File: src/rtl/muldiv_unit.sv
// -----------------------------------------------------------------------------
// muldiv_unit
//
// RV32M execution unit that sits beside the ALU in the EX stage.
// - MUL, MULH, MULHSU and MULHU finish in a fixed two-cycle latency.
// - DIV, DIVU, REM and REMU use radix-2 restoring division. Each cycle
//   produces one quotient bit.
// - Divide-by-zero and signed overflow are resolved in IDLE with no
//   iteration.
// - A start/busy/done handshake lets the hazard unit stall the pipeline.
//
// Ports
//   clk     in   system clock, rising edge
//   rst     in   synchronous active-high reset
//   start   in   request a new operation (sampled only in IDLE)
//   funct3  in   M-op select (000 MUL .. 111 REMU)
//   op_a    in   rs1 value (multiplicand / dividend)
//   op_b    in   rs2 value (multiplier / divisor)
//   flush   in   abort any in-flight operation without a done pulse
//   busy    out  high while in MUL or DIV
//   done    out  one-cycle pulse, result valid
//   result  out  last completed result, held until the next completion
// -----------------------------------------------------------------------------
module muldiv_unit #(
  parameter int XLEN = 32
) (
  input  logic            clk,
  input  logic            rst,
  input  logic            start,
  input  logic [2:0]      funct3,
  input  logic [XLEN-1:0] op_a,
  input  logic [XLEN-1:0] op_b,
  input  logic            flush,
  output logic            busy,
  output logic            done,
  output logic [XLEN-1:0] result
);

  localparam int CW = $clog2(XLEN);

  typedef enum logic [1:0] {S_IDLE, S_MUL, S_DIV, S_DONE} state_e;

  state_e          state_q;
  logic            busy_q, done_q;
  logic [XLEN-1:0] result_q;
  // funct3[2] is implied by the MUL/DIV state, so only the low bits are kept.
  logic [1:0]      fn_q;
  // In MUL: the raw operands. In DIV: a_q is the dividend that shifts into
  // the quotient, and b_q is the divisor magnitude.
  logic [XLEN-1:0] a_q, b_q, rem_q;
  logic [CW-1:0]   cnt_q;
  logic            neg_quo_q, neg_rem_q;

  // ---------------- IDLE: division setup and special cases ----------------
  logic            div_signed, a_neg, b_neg, div_zero, div_ovf;
  logic [XLEN-1:0] a_mag, b_mag, special_res;

  always_comb begin
    div_signed  = ~funct3[0];                 // DIV / REM
    a_neg       = div_signed & op_a[XLEN-1];
    b_neg       = div_signed & op_b[XLEN-1];
    a_mag       = a_neg ? -op_a : op_a;       // 0x80000000 stays itself as unsigned
    b_mag       = b_neg ? -op_b : op_b;
    div_zero    = (op_b == '0);
    div_ovf     = div_signed && (op_a == {1'b1, {(XLEN-1){1'b0}}}) && (op_b == '1);
    special_res = '1;
    if (div_zero)     special_res = funct3[1] ? op_a : '1;
    else if (div_ovf) special_res = funct3[1] ? '0   : op_a;
  end

  // ---------------- MUL: product from latched operands ----------------
  // Sign-extending both operands to 2*XLEN gives the correct low 2*XLEN
  // product bits for every signed/unsigned mix.
  logic            mul_a_sx, mul_b_sx;
  logic [2*XLEN-1:0] mul_a_w, mul_b_w, mul_prod;
  logic [XLEN-1:0] mul_res;

  always_comb begin
    mul_a_sx = (fn_q != 2'b11);               // MULH, MULHSU (MUL low half is sign-agnostic)
    mul_b_sx = (fn_q == 2'b01);               // MULH only
    mul_a_w  = {{XLEN{mul_a_sx & a_q[XLEN-1]}}, a_q};
    mul_b_w  = {{XLEN{mul_b_sx & b_q[XLEN-1]}}, b_q};
    mul_prod = mul_a_w * mul_b_w;
    mul_res  = (fn_q == 2'b00) ? mul_prod[XLEN-1:0] : mul_prod[2*XLEN-1:XLEN];
  end

  // ---------------- DIV: one restoring step ----------------
  logic [XLEN:0]   div_shift, div_diff;
  logic            div_fits;
  logic [XLEN-1:0] step_rem_d, step_quo_d, div_res;

  always_comb begin
    div_shift  = {rem_q, a_q[XLEN-1]};
    div_diff   = div_shift - {1'b0, b_q};
    div_fits   = ~div_diff[XLEN];             // no borrow: divisor fits
    step_rem_d = div_fits ? div_diff[XLEN-1:0] : div_shift[XLEN-1:0];
    step_quo_d = {a_q[XLEN-2:0], div_fits};
    if (fn_q[1]) div_res = neg_rem_q ? -step_rem_d : step_rem_d;
    else         div_res = neg_quo_q ? -step_quo_d : step_quo_d;
  end

  // ---------------- Control FSM with registered outputs ----------------
  // NOTE: all state is updated with non-blocking assignments, so every branch
  // reads the values from before this clock edge.
  always_ff @(posedge clk) begin
    if (rst) begin
      // NOTE: the datapath registers are reset too, so that result reads 0
      // after reset and nothing starts out unknown.
      state_q   <= S_IDLE;
      busy_q    <= 1'b0;
      done_q    <= 1'b0;
      result_q  <= '0;
      fn_q      <= '0;
      a_q       <= '0;
      b_q       <= '0;
      rem_q     <= '0;
      cnt_q     <= '0;
      neg_quo_q <= 1'b0;
      neg_rem_q <= 1'b0;
    end else if (flush) begin
      state_q <= S_IDLE;
      busy_q  <= 1'b0;
      done_q  <= 1'b0;
    end else begin
      unique case (state_q)
        S_IDLE: begin
          done_q <= 1'b0;
          if (start) begin
            fn_q <= funct3[1:0];
            if (!funct3[2]) begin
              a_q     <= op_a;
              b_q     <= op_b;
              busy_q  <= 1'b1;
              state_q <= S_MUL;
            end else if (div_zero || div_ovf) begin
              result_q <= special_res;
              done_q   <= 1'b1;
              state_q  <= S_DONE;
            end else begin
              a_q       <= a_mag;
              b_q       <= b_mag;
              rem_q     <= '0;
              cnt_q     <= CW'(XLEN-1);
              neg_quo_q <= a_neg ^ b_neg;
              neg_rem_q <= a_neg;
              busy_q    <= 1'b1;
              state_q   <= S_DIV;
            end
          end
        end
        S_MUL: begin
          result_q <= mul_res;
          busy_q   <= 1'b0;
          done_q   <= 1'b1;
          state_q  <= S_DONE;
        end
        S_DIV: begin
          a_q   <= step_quo_d;
          rem_q <= step_rem_d;
          cnt_q <= cnt_q - 1'b1;
          if (cnt_q == '0) begin
            result_q <= div_res;
            busy_q   <= 1'b0;
            done_q   <= 1'b1;
            state_q  <= S_DONE;
          end
        end
        S_DONE: begin
          done_q  <= 1'b0;
          state_q <= S_IDLE;
        end
        default: state_q <= S_IDLE;
      endcase
    end
  end

  assign busy   = busy_q;
  assign done   = done_q;
  assign result = result_q;

endmodule

File: config.mk
export PLATFORM = asap7
export DESIGN_NAME = muldiv_unit
export DESIGN_NICKNAME = d
export VERILOG_FILES = /design/src/rtl/muldiv_unit.sv
export SDC_FILE = /design/constraint.sdc
export NUM_CORES = 2
export LEC_CHECK = 0
export ABC_AREA = 1
export BUFFER_PORTS_ARGS = -buffer_cell BUFx2_ASAP7_75t_R
export CORE_ASPECT_RATIO = 0.6
export CORE_UTILIZATION = 65
export CORNER = TC
export CTS_CLUSTER_DIAMETER = 8
export DETAILED_ROUTE_END_ITERATION = 16
export PLACE_DENSITY = 0.86
export SYNTH_ARGS = -nofsm -noshare
export SYNTH_HDL_FRONTEND = slang
export SYNTH_SLANG_ARGS = --single-unit
File: constraint.sdc
# times in ps, capacitances in fF
create_clock -name clk -period 3780 [get_ports clk]
set_input_delay 756 -clock clk [delete_from_list [all_inputs] [get_ports clk]]
set_output_delay 756 -clock clk [all_outputs]
set_load 0.5 [all_outputs]
==> results.ini <==
[critical_path]
critPathMaxFanout = 34
crit_path_start_kind = input pin
crit_buf_inv = 4
cp-end-kind = register
crit_cells = 24
cpMostUsedCell = NOR2x2
max_stage_delay_ps = 76
r2r_end = result[22]
r2r_cells = 39
path_cells = BUFx2, NOR3x1, NAND2x1, OR2x2, NOR2x2, AND3x4, AND2x4, NAND2x1, OR3x1, OR3x1, NOR2x2, AND3x4, NAND2x1, OR3x1, NOR2x2, AND4x1, BUFx3, NOR2x2, INVx4, NAND2x2, NAND2x2, INVx4, OA21x2, OA21x2
path_delay_family = simple AND/OR/NAND/NOR gates
crit_slowest_cell = NOR2x2
path_class = input pin to register
arrival_ps = 1585
endpoint = b_q[0]
r2r-start = b_q[6]
cp.required_ps = 3845
startpoint = op_b[1]
ff2ff_setup_slack_ps = 2421

[floorplanning]
dieArea_um2 = 1301
coreArea_um2 = 1148
die_w_um = 45.91
row_count = 97
initial_core_util_pct = 65.49
die_height_um = 28.35
boundaryPins = 105

[sta]
period_needed_ps = 1520
rsz0062_at_grt = false
holdWs_ps = 56.92
setup_viol = 0
hold_viol = 0
final.period_utilization_pct = 40.21
tightest_slew_ps = 267.9
drv_slew = 0
finClkSkew_ps = 5.639
fmax_mhz = 658.0
fin_tns_setup_ps = 0
slew_headroom_pct = 16.29

[place]
hpwl_mm = 17.71
place.gp.congestion = 0.7008
io_buffer_count = 104

[route]
drt_pass1_iterations = 7
dr_total_vias = 59530
wl_per_cell_um = 2.977
wirelength_mm = 22.25
via_per_inst = 7.964
antenna_left = 0
drt_iter0_markers = 1849
route.detailed.drc = 0

[clock_network]
cts_setup_buffers = 0
clock_path_buffers = 3
h-tree-depth = 4
numCtsBuffers = 25
cts_tree = done
cts_sinks = 141
clkSlewWorstSetupHoldPaths_ps = 10
ctsRootBufferMaster = BUFx16f
clk_latency_ps = 77
cts_resized = 0
hold_buffers = 0

[layout]
syn2layout_area_growth_pct = 0.7328
finalNetCount = 8350
final_cell_mix = INVx1, NOR2x1, FAx1, AO21x1, AND2x2
drive_above_1_share_pct = 18.27
n_antenna_cell = 0
mostFrequentLayoutCell = INVx1

[synth]
ys_seq_area_share_pct = 5.467
synth_fp_nets = 8493
synth_top_area_cell = FAx1
syn_avg_cell_area_um2 = 0.1021
synth.cell_area_um2 = 752.0
ys.flop_type = DFFHQNx1
synthArstFlopShare_pct = 0
ys_ff_latch = 141
netlist_instances = 7368
yosys_warnings = 1
ys_types = 49
synthTopCellsByArea = FAx1, NOR2x1, INVx1
yosys.area.top_type_share_pct = 28.61

[power_and_ir_drop]
power_leakage_nw = 683.9
vdd_drop_max_uv = 824.9
p_per_area_nw_per_um2 = 877.2

[global_routing]
grt-ovfl-total = 0
grt_pass1_wl_mm = 32.50
grt_max_degree = 74
grt_usage_pct = 20.65
first_global_vias = 55230

[job]
cap_violations = 0

[status]
status = complete, no violations

[hold_path]
holdCritPathClass = register to register

-- through the flow --
step / setup slack [ps] / utilization (%) / cell area [µm²] / power, mW / instances
final: 2260 / 65.97 / 757.5 / 0.6645 / 7474
after CTS: 2302 / 65.97 / 757.5 / 0.6539 / 7474
after global routing: 2247 / 65.97 / 757.5 / 0.6814 / 7474
after detailed placement: 2229 / 65.10 / 747.6 / 0.5762 / 7441
after global placement: 2238 / 65.10 / 747.6 / 0.5692 / 7441
after floorplan: 2476 / - / 752.0 / 0.5014 / 7368
-- final cells by class --
class	instances	area [µm²]
clock buffer	33	9.885
fill	5251	390.8
inverter	2212	97.16
multi-input combinational	4661	586.7
sequential	141	41.98
tap	243	7.086
timing repair buffer	184	14.70
-- layer usage --
layer | global-route usage, % | wire (µm)
M2 | 42.72 | 5139
M3 | 34.72 | 8902
M4 | 20.26 | 6757
M5 | 3.109 | 707
M6 | 3.797 | 701
M7 | 0.3149 | 43
-- cell usage after synthesis (4+ instances only) --
cell type and instances:
NAND2x1 241, OR2x2 9, NOR2x2 14, OAI22x1 21, AND3x1 75, INVx1 2196, AOI221x1 5, INVx2 11
NOR2x1 1279, AOI21x1 211, OR3x1 40, DFFHQNx1 141, BUFx2 323, AOI22x1 7, AO21x1 387, AO32x1 38
XNOR2x2 78, AO22x1 30, NAND2x2 4, NOR3x1 7, XOR2x2 349, MAJx2 8, BUFx3 15, AO221x1 7
AND2x2 358, FAx1 1054, OA21x2 188, OAI21x1 180, BUFx6f 12, AND4x1 23, NAND3x1 18
-- flip-flops by register name, indices dropped and copies added, names as in the netlist --
name,count
a_q,32
b_q,32
busy,1
cnt_q,5
done,1
fn_q,2
neg_quo_q,1
neg_rem_q,1
rem_q,32
result,32
state_q,2
-- worst register-to-register path, delay by kind of cell, from the launching register on --
kind	cells	stage delay [ps]
compound gates	13	335
xor+xnor	3	132
fa+ha+maj	5	296
buf+inv	8	194
flops	1	120
simple gates	10	269
-- power breakdown --
part	switching, mW	internal [mW]
clock network	0.0230	0.0560
logic	0.328	0.202
registers	0.00623	0.0484
-- how the worst min path moves through the flow --
stage | startpoint | endpoint | slack [ps] | cells past startpoint
5_1_grt | cnt_q[3] | cnt_q[3] | 59 | 1
6_report | cnt_q[3] | cnt_q[3] | 57 | 1
3_3_place_gp | cnt_q[3] | cnt_q[3] | 55 | 1
2_1_floorplan | cnt_q[3] | cnt_q[3] | 54 | 1
3_5_place_dp | cnt_q[3] | cnt_q[3] | 56 | 1
4_1_cts | cnt_q[3] | cnt_q[3] | 57 | 1
-- cells by family after synthesis --
| family | share of synthesized area (%) |
|---|---|
| adder cells (fa/ha/maj) | 28.75 |
| XOR/XNOR | 9.176 |
| buffers and inverters | 16.51 |
| flip-flops | 5.467 |
| AO/OA/AOI/OAI | 15.20 |
| AND/OR/NAND/NOR | 24.90 |
Power figures use the tool's default switching activity.
